This design was run with modified .lib files in place of the original ASAP7 PDK's. Gate delays, capacitances and power were changed (see the excerpt below), so these are not the results of the original ASAP7. The PDK's .lef, .gds and wire RC files are unchanged.

### src/rtl/div_unit.sv
// div_unit: multi-cycle radix-2 restoring divider for MIPS DIV/DIVU.
// Quotient goes to LO, remainder to HI; one done_o/writeEnable_o=2'b11
// pulse per completed operation drives the HI/LO write port directly.
// Optional feature macro: DIV_ZERO_FAST_EN -- when defined, a zero divisor
// skips the iterations and goes straight from IDLE to DONE.
module div_unit #(
  parameter int WIDTH = 32,
  parameter int CNT_W = 5
) (
  input  logic             clk,
  input  logic             rst,
  input  logic             start_i,
  input  logic             signed_i,
  input  logic [WIDTH-1:0] dividend_i,
  input  logic [WIDTH-1:0] divisor_i,
  input  logic             cancel_i,
  output logic             busy_o,
  output logic             done_o,
  output logic [1:0]       writeEnable_o,
  output logic [WIDTH-1:0] HI_data_o,
  output logic [WIDTH-1:0] LO_data_o
);

  typedef enum logic [1:0] {
    S_IDLE = 2'd0,
    S_BUSY = 2'd1,
    S_FIX  = 2'd2,
    S_DONE = 2'd3
  } state_t;

  state_t           r_state;
  state_t           w_next;

  logic [CNT_W-1:0] r_cnt;
  logic [WIDTH-1:0] r_rem;      // partial remainder
  logic [WIDTH-1:0] r_quo;      // dividend magnitude shifting out, quotient shifting in
  logic [WIDTH-1:0] r_div;      // divisor magnitude
  logic [WIDTH-1:0] r_dvd_raw;  // unmodified dividend, HI result on divide-by-zero
  logic             r_q_neg;
  logic             r_r_neg;
  logic             r_signed;
  logic             r_dz;
  logic [WIDTH-1:0] r_hi;
  logic [WIDTH-1:0] r_lo;

  logic             w_launch;
  logic             w_div_zero;
  logic             w_fast_dz;
  logic             w_dvd_neg;
  logic             w_dsr_neg;
  logic [WIDTH-1:0] w_dvd_abs;
  logic [WIDTH-1:0] w_dsr_abs;
  logic [WIDTH:0]   w_trial;
  logic             w_borrow;
  logic [WIDTH-1:0] w_q_fix;
  logic [WIDTH-1:0] w_r_fix;
  logic [WIDTH-1:0] w_lo_fix;
  logic [WIDTH-1:0] w_hi_fix;

  // Launch qualification: cancel always wins over start.
  assign w_launch   = (r_state == S_IDLE) && start_i && !cancel_i;
  assign w_div_zero = (divisor_i == '0);

`ifdef DIV_ZERO_FAST_EN
  assign w_fast_dz  = w_launch && w_div_zero;
`else
  assign w_fast_dz  = 1'b0;
`endif

  // Operand magnitudes; the sign bit only counts for DIV.
  assign w_dvd_neg = signed_i && dividend_i[WIDTH-1];
  assign w_dsr_neg = signed_i && divisor_i[WIDTH-1];
  assign w_dvd_abs = w_dvd_neg ? (-dividend_i) : dividend_i;
  assign w_dsr_abs = w_dsr_neg ? (-divisor_i)  : divisor_i;

  // Trial subtract one bit wider than the operands so the borrow is the MSB
  // and a remainder with its top bit set is not lost on the shift.
  assign w_trial  = {r_rem, r_quo[WIDTH-1]} - {1'b0, r_div};
  assign w_borrow = w_trial[WIDTH];

  // Sign fix-up and divide-by-zero override applied in FIX.
  assign w_q_fix  = (r_signed && r_q_neg) ? (-r_quo) : r_quo;
  assign w_r_fix  = (r_signed && r_r_neg) ? (-r_rem) : r_rem;
  assign w_lo_fix = r_dz ? '1 : w_q_fix;
  assign w_hi_fix = r_dz ? r_dvd_raw : w_r_fix;

  // State register.
  always_ff @(posedge clk or posedge rst) begin
    // NOTE: sequential state uses non-blocking assignments so every register
    // samples pre-edge values, independent of block ordering.
    if (rst) r_state <= S_IDLE;
    else     r_state <= w_next;
  end

  // Next-state logic; cancel returns to IDLE from any state.
  always_comb begin
    // NOTE: default assigned first so no path leaves w_next unassigned,
    // which would otherwise infer a latch.
    w_next = r_state;
    case (r_state)
      S_IDLE: begin
        if (w_fast_dz)     w_next = S_DONE;
        else if (w_launch) w_next = S_BUSY;
      end
      S_BUSY:  if (r_cnt == '1) w_next = S_FIX;
      S_FIX:   w_next = S_DONE;
      S_DONE:  w_next = S_IDLE;
      default: w_next = S_IDLE;
    endcase
    if (cancel_i) w_next = S_IDLE;
  end

  // Operand capture and one shift/trial-subtract iteration per BUSY cycle.
  always_ff @(posedge clk or posedge rst) begin
    // NOTE: datapath registers are reset as well, so a reset mid-operation
    // leaves no stale operand state behind.
    if (rst) begin
      r_cnt     <= '0;
      r_rem     <= '0;
      r_quo     <= '0;
      r_div     <= '0;
      r_dvd_raw <= '0;
      r_q_neg   <= 1'b0;
      r_r_neg   <= 1'b0;
      r_signed  <= 1'b0;
      r_dz      <= 1'b0;
    end else begin
      case (r_state)
        S_IDLE: begin
          if (w_launch) begin
            r_cnt     <= '0;
            r_rem     <= '0;
            r_quo     <= w_dvd_abs;
            r_div     <= w_dsr_abs;
            r_dvd_raw <= dividend_i;
            r_q_neg   <= w_dvd_neg ^ w_dsr_neg;
            r_r_neg   <= w_dvd_neg;
            r_signed  <= signed_i;
            r_dz      <= w_div_zero;
          end
        end
        S_BUSY: begin
          r_cnt <= r_cnt + CNT_W'(1);
          r_quo <= {r_quo[WIDTH-2:0], ~w_borrow};
          if (!w_borrow) r_rem <= w_trial[WIDTH-1:0];
          else           r_rem <= {r_rem[WIDTH-2:0], r_quo[WIDTH-1]};
        end
        default: ;
      endcase
    end
  end

  // Result registers: loaded in FIX (or at launch on the fast zero path) and
  // held otherwise; a cancelled operation never writes them.
  always_ff @(posedge clk or posedge rst) begin
    if (rst) begin
      r_hi <= '0;
      r_lo <= '0;
    end else if (w_fast_dz) begin
      r_lo <= '1;
      r_hi <= dividend_i;
    end else if ((r_state == S_FIX) && !cancel_i) begin
      r_lo <= w_lo_fix;
      r_hi <= w_hi_fix;
    end
  end

  assign busy_o        = (r_state != S_IDLE);
  assign done_o        = (r_state == S_DONE);
  assign writeEnable_o = {2{done_o}};
  assign HI_data_o     = r_hi;
  assign LO_data_o     = r_lo;

endmodule
### config.mk
export PLATFORM = asap7
export DESIGN_NAME = div_unit
export DESIGN_NICKNAME = d
export VERILOG_FILES = /design/src/rtl/div_unit.sv
export SDC_FILE = /design/constraint.sdc
export NUM_CORES = 1
export LEC_CHECK = 0
export BUFFER_PORTS_ARGS = -buffer_cell BUFx4_ASAP7_75t_R
export CORE_MARGIN = 1
export CORE_UTILIZATION = 32
export CORNER = TC
export CTS_CLUSTER_DIAMETER = 25
export DETAILED_ROUTE_END_ITERATION = 8
export GPL_TIMING_DRIVEN = 0
export HOLD_SLACK_MARGIN = 6.0
export MAX_ROUTING_LAYER = M5
export PLACE_DENSITY_LB_ADDON = 0.05
export SYNTH_ARGS = -nofsm -noshare
export SYNTH_HDL_FRONTEND = slang
export SYNTH_SLANG_ARGS = --single-unit
export TC_NLDM_LIB_FILES = /design/modified/asap7sc7p5t_AO_RVT_TT_nldm_211120.lib /design/modified/asap7sc7p5t_INVBUF_RVT_TT_nldm_220122.lib /design/modified/asap7sc7p5t_OA_RVT_TT_nldm_211120.lib /design/modified/asap7sc7p5t_SIMPLE_RVT_TT_nldm_211120.lib /design/modified/asap7sc7p5t_SEQ_RVT_TT_nldm_220123.lib
export TNS_END_PERCENT = 30
### constraint.sdc
# times in ps, capacitances in fF
create_clock -name clk -period 630 [get_ports clk]
set_input_delay 126 -clock clk [delete_from_list [all_inputs] [get_ports clk]]
set_output_delay 126 -clock clk [all_outputs]
set_load 0.5 [all_outputs]
### asap7_excerpts/config.mk
# From asap7/config.mk (excerpt)
# The design's config.mk overrides what is set with ?=.
export DONT_USE_CELLS          = *x1p*_ASAP7* *xp*_ASAP7*
export DONT_USE_CELLS          += SDF* ICG*
export IO_PLACER_H             ?= M4
export IO_PLACER_V             ?= M5
export MIN_ROUTING_LAYER       ?= M2
export MIN_CLK_ROUTING_LAYER   ?= M4
export MAX_ROUTING_LAYER       ?= M7
### asap7_excerpts/tech.lef
# From asap7/lef/asap7_tech_1x_201209.lef (excerpt)
LAYER M1
  TYPE ROUTING ;
  DIRECTION VERTICAL ;
  PITCH 0.036 ;
  WIDTH 0.018 ;
END M1
LAYER M2
  TYPE ROUTING ;
  DIRECTION HORIZONTAL ;
  WIDTH 0.018 ;
  PITCH 0.045 0.036 ;
END M2
LAYER M3
  TYPE ROUTING ;
  DIRECTION VERTICAL ;
  PITCH 0.036 ;
  WIDTH 0.018 ;
END M3
LAYER M4
  TYPE ROUTING ;
  DIRECTION HORIZONTAL ;
  PITCH 0.048 ;
  WIDTH 0.024 ;
END M4
LAYER M5
  TYPE ROUTING ;
  DIRECTION VERTICAL ;
  PITCH 0.048 ;
  WIDTH 0.024 ;
END M5
LAYER M6
  TYPE ROUTING ;
  DIRECTION HORIZONTAL ;
  PITCH 0.064 ;
  WIDTH 0.032 ;
END M6
LAYER M7
  TYPE ROUTING ;
  DIRECTION VERTICAL ;
  PITCH 0.064 ;
  WIDTH 0.032 ;
  TYPE ROUTING ;
  DIRECTION VERTICAL ;
END M7
# From asap7/lef/asap7sc7p5t_28_R_1x_220121a.lef (excerpt)
SITE asap7sc7p5t
  CLASS CORE ;
  SIZE 0.054 BY 0.270 ;
END asap7sc7p5t
### asap7_excerpts/setRC.tcl
# From asap7/setRC.tcl (excerpt)
# kohm/um and fF/um, for estimates until the routed wires are extracted.
set_layer_rc -layer M2 -resistance 4.62311E-02 -capacitance 1.84542E-01
set_layer_rc -layer M3 -resistance 3.63251E-02 -capacitance 1.53955E-01
set_layer_rc -layer M4 -resistance 2.03083E-02 -capacitance 1.89434E-01
set_layer_rc -layer M5 -resistance 1.93005E-02 -capacitance 1.71593E-01
set_layer_rc -layer M6 -resistance 1.18619E-02 -capacitance 1.76146E-01
set_layer_rc -layer M7 -resistance 1.25311E-02 -capacitance 1.47030E-01
set_wire_rc -signal -resistance 3.23151E-02 -capacitance 1.73323E-01
set_wire_rc -clock -resistance 5.13971E-02 -capacitance 1.44549E-01
### asap7_excerpts/modified/cells.lib
/* modified .lib (not the original values) */
/* An excerpt, not the whole library; the values are the modified ones that the flow read. Cells:
   for some kinds of gate, the type with the most instances after synthesis of run 1. Some cells of
   the worst setup path after layout of run 1 are included. Delay tables are given for some arcs of
   that path, cut to the rows and columns near its slews and loads. Where several tables fit an
   arc's edges, the slowest sets its delay; tables that set no delay on this path are left out.
   Further tables are examples, with their first few index points only. All files have the units and
   conditions of the first. Other cells, attributes and tables are omitted. */
/* /design/modified/asap7sc7p5t_AO_RVT_TT_nldm_211120.lib (modified) */
library (asap7sc7p5t_AO_RVT_TT_nldm_211120) {
  delay_model : table_lookup;
  capacitive_load_unit (1,ff);
  leakage_power_unit : "1pW";
  time_unit : "1ps";
  voltage_unit : "1V";
  nom_voltage : 0.7;
  lu_table_template (delay_template_7x7_x1) {
    variable_1 : input_net_transition;
    variable_2 : total_output_net_capacitance;
  }
  cell (AO21x1_ASAP7_75t_R) {
    area : 0.08748;
    leakage_power () {
      value : 209.906;
    }
    pin (Y) {
      direction : output;
      function : "(A1 * A2) + (B)";
      timing () {
        related_pin : "A1";
        timing_sense : positive_unate;
        timing_type : combinational;
        cell_fall (delay_template_7x7_x1) {
          index_1 ("10, 20");
          index_2 ("2.88, 5.76, 11.52");
          values ( \
            "19.7509, 26.2318, 38.827", \
            "21.9285, 28.4208, 41.0072" \
          );
        }
      }
    }
    pin (A1) {
      direction : input;
      capacitance : 0.628308;
    }
    pin (A2) {
      direction : input;
      capacitance : 0.644123;
    }
    pin (B) {
      direction : input;
      capacitance : 0.644933;
    }
  }
}
/* /design/modified/asap7sc7p5t_INVBUF_RVT_TT_nldm_220122.lib (modified) */
library (asap7sc7p5t_INVBUF_RVT_TT_nldm_211120) {
  lu_table_template (delay_template_7x7_x1) {
    variable_1 : input_net_transition;
    variable_2 : total_output_net_capacitance;
  }
  cell (BUFx2_ASAP7_75t_R) {
    area : 0.0729;
    leakage_power () {
      value : 261.938;
    }
    pin (Y) {
      direction : output;
      function : "A";
    }
    pin (A) {
      direction : input;
      capacitance : 0.486194;
    }
  }
  cell (BUFx3_ASAP7_75t_R) {
    area : 0.08748;
    pin (Y) {
      direction : output;
      function : "A";
      timing () {
        related_pin : "A";
        timing_sense : positive_unate;
        timing_type : combinational;
        cell_rise (delay_template_7x7_x1) {
          index_1 ("10, 20, 40");
          index_2 ("5.76, 11.52, 23.04");
          values ( \
            "17.3169, 23.0728, 34.2867", \
            "19.6815, 25.3757, 36.5937", \
            "23.6005, 29.3664, 40.5725" \
          );
        }
      }
    }
    pin (A) {
      direction : input;
      capacitance : 0.572927;
    }
  }
  cell (INVx1_ASAP7_75t_R) {
    area : 0.04374;
    leakage_power () {
      value : 99.2481;
    }
    pin (Y) {
      direction : output;
      function : "!A";
      timing () {
        related_pin : "A";
        timing_sense : negative_unate;
        timing_type : combinational;
        cell_fall (delay_template_7x7_x1) {
          index_1 ("20, 40, 80");
          index_2 ("0.72, 1.44, 2.88, 5.76, 11.52");
          values ( \
            "9.80292, 12.9731, 17.8496, 26.8661, 45.007", \
            "12.8709, 17.2879, 23.8457, 33.9975, 52.0453", \
            "16.8368, 23.0064, 32.2007, 45.7282, 65.9951" \
          );
        }
      }
    }
    pin (A) {
      direction : input;
      capacitance : 0.613729;
    }
  }
}
/* /design/modified/asap7sc7p5t_OA_RVT_TT_nldm_211120.lib (modified) */
library (asap7sc7p5t_OA_RVT_TT_nldm_211120) {
  lu_table_template (delay_template_7x7_x1) {
    variable_1 : input_net_transition;
    variable_2 : total_output_net_capacitance;
  }
  power_lut_template (power_template_7x7_x1) {
    variable_1 : input_transition_time;
    variable_2 : total_output_net_capacitance;
  }
  cell (OA211x2_ASAP7_75t_R) {
    area : 0.11664;
    pin (Y) {
      direction : output;
      function : "(A1 * B * C) + (A2 * B * C)";
      timing () {
        related_pin : "B";
        timing_sense : positive_unate;
        timing_type : combinational;
        when : "(A1 * A2 * C)";
        cell_fall (delay_template_7x7_x1) {
          index_1 ("5, 10, 20, 40");
          index_2 ("1.44, 2.88, 5.76");
          values ( \
            "30.5283, 34.0162, 39.6087", \
            "32.0468, 35.5639, 41.1234", \
            "34.9181, 38.4183, 44.0155", \
            "41.5232, 44.9771, 50.6185" \
          );
        }
      }
    }
    pin (A1) {
      direction : input;
      capacitance : 0.605234;
    }
    pin (A2) {
      direction : input;
      capacitance : 0.640966;
    }
    pin (B) {
      direction : input;
      capacitance : 0.488327;
    }
    pin (C) {
      direction : input;
      capacitance : 0.501523;
    }
  }
  cell (OA21x2_ASAP7_75t_R) {
    area : 0.10206;
    leakage_power () {
      value : 337.862;
    }
    pin (Y) {
      direction : output;
      function : "(A1 * B) + (A2 * B)";
      internal_power () {
        related_pin : "B";
        when : "(!A1 * A2)";
        rise_power (power_template_7x7_x1) {
          index_1 ("5, 10, 20");
          index_2 ("1.44, 2.88");
          values ( \
            "0.168199, 0.176327", \
            "0.164614, 0.172497", \
            "0.160561, 0.164211" \
          );
        }
      }
    }
    pin (A1) {
      direction : input;
      capacitance : 0.687808;
    }
    pin (A2) {
      direction : input;
      capacitance : 0.725265;
    }
    pin (B) {
      direction : input;
      capacitance : 0.710091;
    }
  }
}
/* /design/modified/asap7sc7p5t_SIMPLE_RVT_TT_nldm_211120.lib (modified) */
library (asap7sc7p5t_SIMPLE_RVT_TT_nldm_211120) {
  lu_table_template (delay_template_7x7_x1) {
    variable_1 : input_net_transition;
    variable_2 : total_output_net_capacitance;
  }
  power_lut_template (power_template_7x7_x1) {
    variable_1 : input_transition_time;
    variable_2 : total_output_net_capacitance;
  }
  cell (AND2x2_ASAP7_75t_R) {
    area : 0.08748;
    leakage_power () {
      value : 202.211;
    }
    pin (Y) {
      direction : output;
      function : "(A * B)";
    }
    pin (A) {
      direction : input;
      capacitance : 0.579991;
    }
    pin (B) {
      direction : input;
      capacitance : 0.631586;
    }
  }
  cell (AND3x1_ASAP7_75t_R) {
    area : 0.08748;
    pin (Y) {
      direction : output;
      function : "(A * B * C)";
      timing () {
        related_pin : "A";
        timing_sense : positive_unate;
        timing_type : combinational;
        cell_rise (delay_template_7x7_x1) {
          index_1 ("20, 40");
          index_2 ("0.72, 1.44");
          values ( \
            "17.203, 19.6579", \
            "20.4191, 22.9477" \
          );
        }
      }
    }
    pin (A) {
      direction : input;
      capacitance : 0.707706;
    }
    pin (B) {
      direction : input;
      capacitance : 0.663618;
    }
    pin (C) {
      direction : input;
      capacitance : 0.662748;
    }
  }
  cell (FAx1_ASAP7_75t_R) {
    area : 0.20412;
    pin (CON) {
      direction : output;
      function : "(!A * !B) + (!A * !CI) + (!B * !CI)";
      timing () {
        related_pin : "A";
        timing_sense : negative_unate;
        timing_type : combinational;
        when : "(B * !CI)";
        cell_rise (delay_template_7x7_x1) {
          index_1 ("10, 20, 40");
          index_2 ("2.88, 5.76");
          values ( \
            "33.9307, 54.048", \
            "36.5418, 56.6783", \
            "41.4025, 61.5123" \
          );
        }
      }
    }
    pin (SN) {
      direction : output;
      function : "(A * B * !CI) + (A * !B * CI) + (!A * B * CI) + (!A * !B * !CI)";
    }
    pin (A) {
      direction : input;
      capacitance : 1.69907;
    }
    pin (B) {
      direction : input;
      capacitance : 1.85694;
    }
    pin (CI) {
      direction : input;
      capacitance : 1.38985;
    }
  }
  cell (MAJx2_ASAP7_75t_R) {
    area : 0.13122;
    leakage_power () {
      value : 444.409;
    }
    pin (Y) {
      direction : output;
      function : "(A * B) + (A * C) + (B * C)";
    }
    pin (A) {
      direction : input;
      capacitance : 0.555785;
    }
    pin (B) {
      direction : input;
      capacitance : 1.04877;
    }
    pin (C) {
      direction : input;
      capacitance : 0.891879;
    }
  }
  cell (NAND2x1_ASAP7_75t_R) {
    area : 0.08748;
    leakage_power () {
      value : 140.503;
    }
    pin (Y) {
      direction : output;
      function : "(!A) + (!B)";
      timing () {
        related_pin : "A";
        timing_sense : negative_unate;
        timing_type : combinational;
        cell_rise (delay_template_7x7_x1) {
          index_1 ("10, 20, 40");
          index_2 ("1.44, 2.88, 5.76");
          values ( \
            "11.517, 15.8963, 24.6136", \
            "14.2534, 18.687, 27.4038", \
            "19.2434, 24.4304, 33.2284" \
          );
        }
      }
    }
    pin (A) {
      direction : input;
      capacitance : 0.970379;
    }
    pin (B) {
      direction : input;
      capacitance : 0.970524;
    }
  }
  cell (NOR2x1_ASAP7_75t_R) {
    area : 0.08748;
    leakage_power () {
      value : 228.955;
    }
    pin (Y) {
      direction : output;
      function : "(!A * !B)";
      timing () {
        related_pin : "A";
        timing_sense : negative_unate;
        timing_type : combinational;
        cell_rise (delay_template_7x7_x1) {
          index_1 ("5, 10");
          index_2 ("0.72, 1.44");
          values ( \
            "5.31779, 6.92535", \
            "6.17932, 7.79957" \
          );
        }
      }
    }
    pin (A) {
      direction : input;
      capacitance : 1.30177;
    }
    pin (B) {
      direction : input;
      capacitance : 1.32233;
    }
  }
  cell (OR3x1_ASAP7_75t_R) {
    area : 0.08748;
    leakage_power () {
      value : 203.5;
    }
    pin (Y) {
      direction : output;
      function : "(A) + (B) + (C)";
      timing () {
        related_pin : "A";
        timing_sense : positive_unate;
        timing_type : combinational;
        cell_rise (delay_template_7x7_x1) {
          index_1 ("5, 10");
          index_2 ("0.72, 1.44");
          values ( \
            "7.71673, 9.4917", \
            "8.68863, 10.4602" \
          );
        }
      }
    }
    pin (A) {
      direction : input;
      capacitance : 0.567849;
    }
    pin (B) {
      direction : input;
      capacitance : 0.53094;
    }
    pin (C) {
      direction : input;
      capacitance : 0.531214;
    }
  }
  cell (TIEHIx1_ASAP7_75t_R) {
    area : 0.04374;
    leakage_power () {
      value : 2.47267;
    }
    pin (H) {
      direction : output;
      function : "1";
    }
  }
  cell (XNOR2x2_ASAP7_75t_R) {
    area : 0.16038;
    leakage_power () {
      value : 515.651;
    }
    pin (Y) {
      direction : output;
      function : "(A * B) + (!A * !B)";
      timing () {
        related_pin : "B";
        timing_sense : negative_unate;
        timing_type : combinational;
        when : "!A";
        cell_fall (delay_template_7x7_x1) {
          index_1 ("10, 20, 40");
          index_2 ("1.44, 2.88, 5.76");
          values ( \
            "20.6556, 22.7555, 26.2045", \
            "22.1782, 24.2921, 27.7366", \
            "24.4538, 26.565, 30.0067" \
          );
        }
      }
      internal_power () {
        related_pin : "B";
        when : "!A";
        rise_power (power_template_7x7_x1) {
          index_1 ("5, 10, 20");
          index_2 ("1.44, 2.88, 5.76");
          values ( \
            "0.60232, 0.611961, 0.621434", \
            "0.59745, 0.606691, 0.615818", \
            "0.590279, 0.59952, 0.609166" \
          );
        }
      }
    }
    pin (A) {
      direction : input;
      capacitance : 1.06992;
    }
    pin (B) {
      direction : input;
      capacitance : 1.03438;
    }
  }
}
/* /design/modified/asap7sc7p5t_SEQ_RVT_TT_nldm_220123.lib (modified) */
library (asap7sc7p5t_SEQ_RVT_TT_nldm_220123) {
  lu_table_template (delay_template_7x7) {
    variable_1 : input_net_transition;
    variable_2 : total_output_net_capacitance;
  }
  power_lut_template (passive_power_template_7x1) {
    variable_1 : input_transition_time;
  }
  cell (DFFASRHQNx1_ASAP7_75t_R) {
    area : 0.37908;
    leakage_power () {
      value : 678.104;
    }
    pin (QN) {
      direction : output;
      function : "IQN";
      timing () {
        related_pin : "CLK";
        timing_sense : non_unate;
        timing_type : rising_edge;
        cell_rise (delay_template_7x7) {
          index_1 ("5, 10");
          index_2 ("0.72, 1.44");
          values ( \
            "28.7202, 31.6247", \
            "29.686, 32.5895" \
          );
        }
      }
    }
    pin (CLK) {
      direction : input;
      capacitance : 0.439754;
      internal_power () {
        when : "(!D * !RESETN * !SETN * !QN)";
        rise_power (passive_power_template_7x1) {
          index_1 ("5, 10, 20");
          values ( \
            "0.493976, 0.4886, 0.479572" \
          );
        }
      }
    }
    pin (D) {
      direction : input;
      capacitance : 0.533595;
    }
    pin (RESETN) {
      direction : input;
      capacitance : 0.7028;
    }
    pin (SETN) {
      direction : input;
      capacitance : 1.02548;
    }
    ff (IQN,IQNN) {
      clear : "!SETN";
      clocked_on : "CLK";
      next_state : "!D";
      preset : "!RESETN";
    }
  }
}
(results with the modified .lib)
* Word level (Yosys, flattened, before mapping) *
Index checks and enable logic that the tools add are counted.
W data, S select, Z words.

word-level totals
  word-level logic and storage cells = 59
  memories = 0
  output and inout bits = 68
  memory bits (read-only) = 0
  bits in latches = 0
  flip-flop bits (word level) = 203
  memory bits (writable) = 0

cells by class
  equality and inequality tests = 7
  multiplexer cells = 17
  magnitude comparators = 0
  shifts and indexed selects = 0
  multipliers = 0
  add/sub/neg operators = 6
  reduce and logical (&&, ||, !) cells = 15
  bitwise gates (word level) = 2
  div/mod/pow operators = 0

operators with widths
  cell                   count
  $mux W32               9
  $neg A32 Y32           4
  $pmux W32 S2           2
  $sub A33 B32 Y33       1
  $logic_not A32 Y1      1
  $pmux W5 S2            1
  $pmux W2 S4            1
  $logic_and A1 B1 Y1    7
  $mux W2                3
  $ne A3 B3 Y1 const B   2
  $reduce_and A2 Y1      3
  $add A5 B1 Y5 const B  1
  $eq A5 B5 Y1 const B   1
  $mux W5                1
  $eq A2 B2 Y1 const B   2
  $reduce_bool A2 Y1     2
  $eq A2 B1 Y1 const B   1
  $logic_not A2 Y1       1
  $ne A2 B2 Y1 const B   1
  $logic_not A1 Y1       1
  $not A1 Y1             1
  $xor A1 B1 Y1          1

* Longest topological paths before layout *
Gate-level depths: netlist of run 1.

  depth in word-level cells = 6
  depth in mapped cells = 14
  gate-level depth less buffers = 13

* Least setup slack after synthesis of run 1 *
Ideal clock, no wire load.

  path type = in2reg
  from = input dividend_i[4]
  to = register r_quo[31]
  buffers on the path = 0
  arrival time = 372.3 ps
  setup time = 10.2 ps
  setup slack = 247.5 ps
  stages = 10
  cells stage by stage = OR5x1 OR5x1 OR5x1 OR3x1 OR4x1 OR4x1 OR2x2 OA21x2 OA222x2 INVx2

on the way
  cells in the longest elaborated chain, start to end = 4

ends and longest elaborated chain
  item                  RTL line  RTL
  start, declared       14        input logic [WIDTH-1:0] dividend_i,
  $neg A32 Y32          73        assign w_dvd_abs = w_dvd_neg ? (-dividend_i) : dividend_i;
  $mux W32              73
  $mux W32              130       if (w_launch) begin
  $pmux W32 S2          128       case (r_state)
  end signal, assigned  133       r_quo <= w_dvd_abs;
  end signal, assigned  144       r_quo <= {r_quo[WIDTH-2:0], ~w_borrow};
  end, declared         36        logic [WIDTH-1:0] r_quo;

Every way passes these cells. The select of a mux whose other input is x is not followed.
A chain may end at the register's enable or synchronous reset.

* Final worst setup path of run 1 *
  from = register r_rem[0]
  to = register r_rem[31]

on the way
  cells in the longest elaborated chain, start to end = 3

ends and longest elaborated chain
  item                    RTL line  RTL
  start, declared         35        logic [WIDTH-1:0] r_rem;
  start signal, assigned  145       if (!w_borrow) r_rem <= w_trial[WIDTH-1:0];
  start signal, assigned  146       else r_rem <= {r_rem[WIDTH-2:0], r_quo[WIDTH-1]};
  $sub A33 B32 Y33        78        assign w_trial = {r_rem, r_quo[WIDTH-1]} - {1'b0, r_div};
  $mux W32                145
  $pmux W32 S2            128

Every way passes these cells.

* Cells and area after synthesis of run 1, for the excerpt's cell types *
cells by type
  cell type         count  area of all instances (µm²)
  DFFASRHQNx1       203    76.953
  XNOR2x2           132    21.170
  INVx1             131    5.730
  AO21x1            129    11.285
  BUFx2             120    8.748
  OA21x2            117    11.941
  NAND2x1           110    9.623
  AND2x2            89     7.786
  OR3x1             58     5.074
  AND3x1            56     4.899
  OA211x2           40     4.666
  NOR2x1            15     1.312
  MAJx2             11     1.443
  BUFx3             4      0.350
  FAx1              1      0.204
  TIEHIx1           1      0.044
  other types (25)  341    44.702
  all cells         1,558  215.930

* Cell delays on the worst setup path of the routed design of run 1 *
Loads are pin plus wire capacitance. Wire resistance can move a delay away from a plain table lookup.

start of the path
  path type = reg2reg
  clock arrival at the launching flip-flop = 58.5 ps

arcs
  cell type    arc        edge in and out  wire delay to the input (ps)  slew at the input (ps)  load (fF)  arc delay (ps)
  DFFASRHQNx1  CLK to QN  rise to rise     0.0                           9.4                     0.50       28.7
  BUFx2        A to Y     rise to rise     0.0                           9.2                     6.53       21.2
  INVx1        A to Y     rise to fall     0.3                           24.8                    4.13       23.0
  FAx1         A to CON   fall to rise     0.8                           32.8                    3.24       42.1
  INVx1        A to Y     rise to fall     0.3                           67.5                    0.54       14.2
  OA211x2      B to Y     fall to fall     0.0                           16.3                    3.24       37.9
  OA31x2       A3 to Y    fall to fall     0.4                           19.1                    2.31       25.7
  AO21x1       A2 to Y    fall to fall     0.2                           14.6                    2.85       19.8
  AO21x1       A1 to Y    fall to fall     0.4                           16.4                    4.77       24.8
  NAND2x1      A to Y     fall to rise     1.2                           26.3                    2.00       17.6
  AO211x2      A1 to Y    rise to rise     0.1                           20.6                    7.71       30.0
  BUFx3        A to Y     rise to rise     2.8                           29.6                    11.07      25.4
  AND3x1       A to Y     rise to rise     4.1                           31.1                    1.09       20.2
  XNOR2x2      B to Y     rise to fall     0.1                           10.7                    1.90       21.3
  OAI22x1      B1 to Y    fall to rise     0.3                           8.2                     0.64       11.1

at the end point
  arrival time = 432.7 ps
  data required time = 674.4 ps
  setup slack = 241.7 ps

(results with the modified .lib)
==> results of run 1 <==
-- logic make-up (layout without fill, tap and decap cells) --
group	Yosys count	count (layout)	share of synthesized area
buffers and inverters	259	421	0.0704
XOR/XNOR	175	175	0.130
other	1	203	0.000203
AND/OR/NAND/NOR	434	434	0.185
AO/OA/AOI/OAI	474	474	0.250
flip-flops	203	203	0.356
adder cells (fa/ha/maj)	12	12	0.00763
-- through the flow --
| step | cell area, µm² | cells | hold WS, ps | util |
|---|---|---|---|---|
| floorplan | 225 | 1760 | 31.1 | - |
| global placement | 245 | 2132 | 32.1 | 0.369 |
| detailed placement | 246 | 2134 | 32.3 | 0.370 |
| CTS | 252 | 2160 | 32.2 | 0.379 |
| global route | 252 | 2160 | 32.8 | 0.379 |
| finish | 252 | 2160 | 31.9 | 0.379 |
-- cells in the final DEF (no fill, tap or decap), types with 16 or more instances in the layout --
cell type | netlist | final
NAND2x1 | 110 | 110
XOR2x2 | 42 | 42
OAI22x1 | 21 | 21
AND2x2 | 89 | 89
XNOR2x2 | 132 | 132
BUFx16f | 0 | 16
AO21x1 | 129 | 129
DFFASRHQNx1 | 203 | 203
OR3x1 | 58 | 58
AND3x1 | 56 | 56
AO221x1 | 21 | 21
OA21x2 | 117 | 117
TIEHIx1 | 1 | 203
AOI21x1 | 29 | 29
NAND3x1 | 17 | 17
AOI22x1 | 19 | 19
OR2x2 | 56 | 56
INVx1 | 131 | 130
AO32x1 | 38 | 38
BUFx4 | 0 | 134
BUFx2 | 120 | 123
OA211x2 | 40 | 40
OAI21x1 | 27 | 27
-- critical path, cell delays in order, from the launching register on --
cell,delay [ps]
DFFASRHQNx1,29
BUFx2,21
INVx1,23
FAx1,42
INVx1,14
OA211x2,38
OA31x2,26
AO21x1,20
AO21x1,25
NAND2x1,18
AO211x2,30
BUFx3,25
AND3x1,20
XNOR2x2,21
OAI22x1,11
-- worst min-delay path by stage --
stage | to | startpoint | slack [ps] | cells past startpoint
after global routing | LO_data_o[15]$_DFFE_PP0P_ | LO_data_o[15]$_DFFE_PP0P_ | 33 | 1
after global placement | LO_data_o[14]$_DFFE_PP0P_ | LO_data_o[14]$_DFFE_PP0P_ | 32 | 1
after detailed placement | LO_data_o[10]$_DFFE_PP0P_ | LO_data_o[10]$_DFFE_PP0P_ | 32 | 1
final | LO_data_o[5]$_DFFE_PP0P_ | LO_data_o[5]$_DFFE_PP0P_ | 32 | 1
after floorplan | LO_data_o[10]$_DFFE_PP0P_ | LO_data_o[10]$_DFFE_PP0P_ | 31 | 1
after CTS | LO_data_o[10]$_DFFE_PP0P_ | LO_data_o[10]$_DFFE_PP0P_ | 32 | 1
-- per-layer routing --
layer | global-route usage | vias up | part of all wire | wire, µm
M1 | - | 5851 | - | -
M2 | 0.205 | 8936 | 0.43 | 2440
M3 | 0.186 | 487 | 0.51 | 2930
M4 | 0.0106 | 101 | 0.039 | 222
M5 | 0.0143 | 0 | 0.023 | 131
M6 | - | 0 | 0 | 0
M7 | - | - | 0 | 0
-- synth_stat cells, drive strengths merged, types with 2 or more instances --
cell       number
OA211          40
AO31            2
OAI21          27
DFFASRHQN     203
XOR2           42
NAND3          17
OR2            56
AO22            7
AOI22          19
AND4           12
AND3           56
AND5            5
AOI21          29
XNOR2         133
AO21          129
INV           133
AOI211          7
AO221          21
AOI221          2
NAND2         110
BUF           126
NOR2           15
NOR3            2
AO211           3
OR4             9
AO32           38
AND2           89
MAJ            11
OR3            58
OA31           11
OR5             5
OAI22          21
OA21          117
-- registers in the layout, summed over array words and instances, names as in the netlist --
name,flops
r_quo,32
r_rem,32
r_dz,1
r_state,2
r_cnt,5
r_div,32
r_dvd_raw,32
LO_data_o,32
HI_data_o,32
r_r_neg,1
r_signed,1
r_q_neg,1
-- area by class of cell --
type | count | area, µm²
Buffer | 126 | 9.36
Tie cell | 203 | 8.88
Multi-Input combinational cell | 1095 | 124
Timing Repair Buffer | 136 | 14.3
Fill cell | 3364 | 413
Sequential cell | 203 | 77.0
Inverter | 133 | 5.92
Tap cell | 238 | 6.94
Clock buffer | 24 | 6.02
Clock inverter | 2 | 0.175
-- power by group through the flow --
stage	registers [mW]	logic (mW)	clock network, mW
floorplan	0.890	1.02	0
global placement	0.908	1.16	0
detailed placement	0.903	1.16	0
CTS	0.893	1.16	0.394
global route	0.898	1.21	0.407
finish	0.893	1.16	0.388
==> results.md, run 1 <==
* Reg-to-Reg Start: r_rem[0]$_DFFE_PP0P_
* NumNets Final at 1984
* Post-CTS setup buffer count at 0
* Most used DFF post-synth: DFFASRHQNx1
* Setup TNS at 0 ps
* Internal power at 1.71 mW
* Largest cells by area after synthesis: DFFASRHQNx1 (36%), XNOR2x2 (9.8%), OA21x2 (5.5%)
* Final Setup Violations at 0
* Leakage at 391 nW
* Clock Latency Late Sink at 60 ps
* Post-route minimum period at 388 ps
* Sequential share of power at 0.366
* Switching share of power at 0.298
* GRT Util Overall at 0.112
* Overall die height at 28.0 µm
* Peak VDD IR at 2.53 mV
* Maximum clock rate at 2.58 GHz
* Register area share after synthesis at 0.356
* Actual slew at the worst max-slew pin at 154 ps
* DR pass1 iterations at 5
* Pre-CTS WS at 210 ps
* Input/output buffers at 134
* CTS tree: built
* Final Skew at 6.07 ps
* Worst r2r path cells at 14
* Clk sink count at 203
* Largest net degree at the start of global routing at 79
* # resized after CTS at 0
* H-tree depth at 1
* CTS Root Cell: BUFx8
* Seq cells post-synth at 203
* DPL Wire Length at 4550 µm
* Routed WL at 5720 µm
* Unique masters post-synth at 41
* Final period util at 0.616
* Layout area overhead at 16.8%
* CTS buffer count at 16
* Critical Path Sink: r_rem[31]$_DFFE_PP0P_
* Critical Path RT at 674 ps
* Max-slew violation count at 0
* Global-route wire length before repair at 8470 µm
* Critical path type: flop to flop
* Initial Utilization at 0.325
* Via count at 15400
* Worst Setup SP: r_rem[0]$_DFFE_PP0P_
* Overflow after GRT at 0
* Max FO, Critical Path at 10
* N_diodes at 0
* Worst Slack Setup Final at 242 ps
* Yosys warning count at 1
* Antenna Nets Post-Route at 0
* Gp weighted congestion at 0.610
* Yosys top cell area share at 0.356
* PD cells at 9670 nW/µm²
* # DRC at 0
* Worst reg2reg endpoint: r_rem[31]$_DFFE_PP0P_
* Mapped Cells at 1558
* Drt wl/cell at 2.65 µm
* Syn avg cell area at 0.139 µm²
* RSZ-0062 raised after global routing: false
* Max_cap viols at 0
* Layout cell share with drive strength beyond 1 at 0.414
* CTS Hold Bufs at 0
* 1st-iter DRT viols at 334
* Row count at 95
* Synth area leader: DFFASRHQNx1
* Final Hold Viols at 0
* Core area at 665 µm²
* Hold Path Class: flop to flop
* Vias in the first global route at 14000
* Async SR Flop Fraction at 1.00
* CTS Buffer Depth at 3
* P_sw at 0.727 mW
* Synth Cell Area at 216 µm²
* Via/cell ratio at 7.12
* Die area at 783 µm²
* Comb pwr share at 0.475
* Rel. slew slack at 0.518
* Nature of the critical path endpoint: flop
* Status: completed
* Clk pin slew, worst setup/hold paths at 10 ps
* Overall power at 2.44 mW
* Worst EP arrival at 433 ps
* I/O Pins at 137
* Reg-to-reg slack, setup at 242 ps
* Die X at 28.0 µm
* Worst setup SP type: flop
* Clock power share at 0.159
Note: power is estimated with default switching activity, not from simulation.
==> inputs of run 2 (changes only) <==
--- a/config.mk
+++ b/config.mk
@@ -5,6 +5,7 @@
 export SDC_FILE = /design/constraint.sdc
 export NUM_CORES = 1
 export LEC_CHECK = 0
+export ABC_AREA = 1
 export BUFFER_PORTS_ARGS = -buffer_cell BUFx4_ASAP7_75t_R
 export CORE_MARGIN = 1
 export CORE_UTILIZATION = 32
==> constraint.sdc (replaced) <==
# times in ps, capacitances in fF
create_clock -name clk -period 375 [get_ports clk]
set_input_delay 75 -clock clk [delete_from_list [all_inputs] [get_ports clk]]
set_output_delay 75 -clock clk [all_outputs]
set_load 0.5 [all_outputs]
(results with the modified .lib)
==> results.md, run 2 <==
* Input/output buffers at 135
* Worst Slack Setup Final at 78.2 ps
* Maximum clock rate at 3.37 GHz
* Status: completed
* Gp weighted congestion at 0.621
* Worst EP arrival at 344 ps
* Final Skew at 5.49 ps
* Placed cells at 2463
* Hold_ws at 31.9 ps
* Synth Cell Area at 234 µm²
* Hold Path Class: flop to flop
* Final Hold Viols at 0
* Most used DFF post-synth: DFFASRHQNx1
* Clk sink count at 203
* Synth area leader: DFFASRHQNx1
* Post-route minimum period at 297 ps
* GRT Util Overall at 0.123
* Max-slew violation count at 0
* Clk pin slew, worst setup/hold paths at 11 ps
* CTS Buffer Depth at 3
* Worst hold start: LO_data_o[18]$_DFFE_PP0P_
* Max FO, Critical Path at 10
* Layout area overhead at 16.0%
* # DRC at 0
* Yosys top cell area share at 0.329
* Layout cell share with drive strength beyond 1 at 0.270
* Die area at 842 µm²
* Drt wl/cell at 2.68 µm
* Leakage at 413 nW
* Routed WL at 6680 µm
* Largest cells by area after synthesis: DFFASRHQNx1 (33%), AO21x1 (9.0%), NOR2x1 (8.2%)
* DR pass1 iterations at 4
* Placement Cell Area at 265 µm²
* Async SR Flop Fraction at 1.00
* Count leader, synth: INVx1
* Clock Latency Late Sink at 60 ps
* # resized after CTS at 0
* Rel. slew slack at 0.482
* Sequential share of power at 0.301
* Commonest cells after routing, fill and taps aside: INVx1 (243), AO21x1 (240), NOR2x1 (219)
* Unique masters post-synth at 42
* P_sw at 1.63 mW
* Commonest non-fill, non-tap cell in the layout: INVx1
* Yosys warning count at 1
* Hold Crit Depth at 1
* Reg-to-Reg Start: r_rem[0]$_DFFE_PP0P_
* Mapped Cells at 1875
* RSZ-0062 raised after global routing: false
* Seq cells post-synth at 203
* Overall die height at 29.0 µm
* Worst Setup SP: r_rem[0]$_DFFE_PP0P_
* CTS tree: built
* Peak VDD IR at 5.12 mV
* Fin cells at 2491
* Pre-CTS WS at 79.6 ps
* N_diodes at 0
* Nature of the critical path endpoint: flop
* H-tree depth at 1
* Worst setup SP type: flop
* CTS Root Cell: BUFx8
* PD cells at 16700 nW/µm²
* Internal power at 2.88 mW
* DPL Wire Length at 5560 µm
* Syn avg cell area at 0.125 µm²
* Clock power share at 0.147
* Worst r2r path cells at 15
* Filler instances at 3841
* Core area at 720 µm²
* Vias in the first global route at 16000
* Row count at 99
* CTS buffer count at 16
* Global-route wire length before repair at 9730 µm
* Max_cap viols at 0
* NumNets Final at 2303
* I/O Pins at 137
* 1st-iter DRT viols at 243
* Post-CTS setup buffer count at 0
* Actual slew at the worst max-slew pin at 166 ps
* Overflow after GRT at 0
* Register area share after synthesis at 0.329
* Largest net degree at the start of global routing at 65
* Critical Path RT at 422 ps
* Initial Utilization at 0.324
* Final period util at 0.791
* Critical path type: flop to flop
* Post-Layout Inst Area at 271 µm²
* Final Setup Violations at 0
* CTS Hold Bufs at 0
* Via/cell ratio at 6.84
* Die X at 29.0 µm
* Switching share of power at 0.362
* Antenna Nets Post-Route at 0
* Synth cell count leaders: INVx1 (244), AO21x1 (240), NOR2x1 (219), DFFASRHQNx1 (203), AOI21x1 (156)
* Via count at 17000
* Comb pwr share at 0.552
## run 2: cell type report
type,count,area [µm²],share of cell area
plain buffers,112,9.30,0.0343
inverters,260,11.7,0.0433
tie cells,203,8.88,0.0328
clock inverters,4,0.277,0.00102
multi-input cells,1299,136,0.501
flip-flops and latches,203,77.0,0.284
well taps,248,7.23,0.0267
clock buffers,24,6.07,0.0224
repair buffers,138,14.9,0.0548
## run 2: logic make-up after synthesis
group | synth area share
buffers and inverters | 0.0897
DFF | 0.329
and+or+nand+nor | 0.243
AOI/OAI and AO/OA | 0.241
xor gates and xnor gates | 0.0956
other | 0.000187
adders and majority gates | 0.000873
## run 2: worst paths after layout
path                                        endpoint  slack, ps
setup / recovery               r_rem[18]$_DFFE_PP0P_         78
hold / removal             LO_data_o[18]$_DFFE_PP0P_         32
setup reg to reg               r_rem[18]$_DFFE_PP0P_         78
hold reg to reg            LO_data_o[18]$_DFFE_PP0P_         32
max in group asynchronous      r_rem[26]$_DFFE_PP0P_        223
min in group asynchronous   LO_data_o[7]$_DFFE_PP0P_         34
## run 2: worst max-delay path: stages (launching register included)
cell and delay [ps]:
DFFASRHQNx1 29, BUFx2 25, INVx1 27, FAx1 35
INVx1 16, NAND2x1 13, AOI21x1 14, NAND2x2 15
AOI21x1 12, NOR2x2 9, NOR2x1 7, NOR2x1 8
XOR2x2 24, BUFx6f 20, NAND2x1 11, AO21x1 12
## run 2: power groups by stage
stage	clock, mW	combinational (mW)	sequential (mW)
2_1_floorplan	0	2.23	1.36
3_3_place_gp	0	2.49	1.38
3_5_place_dp	0	2.50	1.37
4_1_cts	0.673	2.51	1.36
5_1_grt	0.694	2.60	1.37
6_report	0.664	2.49	1.36
## run 2: layer usage
metal	global-route usage	wire length [µm]	share of wire	up-vias
M4	0.0144	315	0.047	105
M2	0.210	2650	0.40	9797
M1	-	-	-	6587
M7	-	0	0	-
M6	-	0	0	0
M5	0.0119	114	0.017	0
M3	0.219	3600	0.54	557
## run 2: per-stage QoR
step / utilization / total power, mW / TNS [ps]
3_5_place_dp: 0.367 / 3.88 / 0
4_1_cts: 0.376 / 4.54 / 0
6_report: 0.376 / 4.52 / 0
3_3_place_gp: 0.366 / 3.87 / -15462
5_1_grt: 0.376 / 4.66 / 0
2_1_floorplan: - / 3.59 / 0
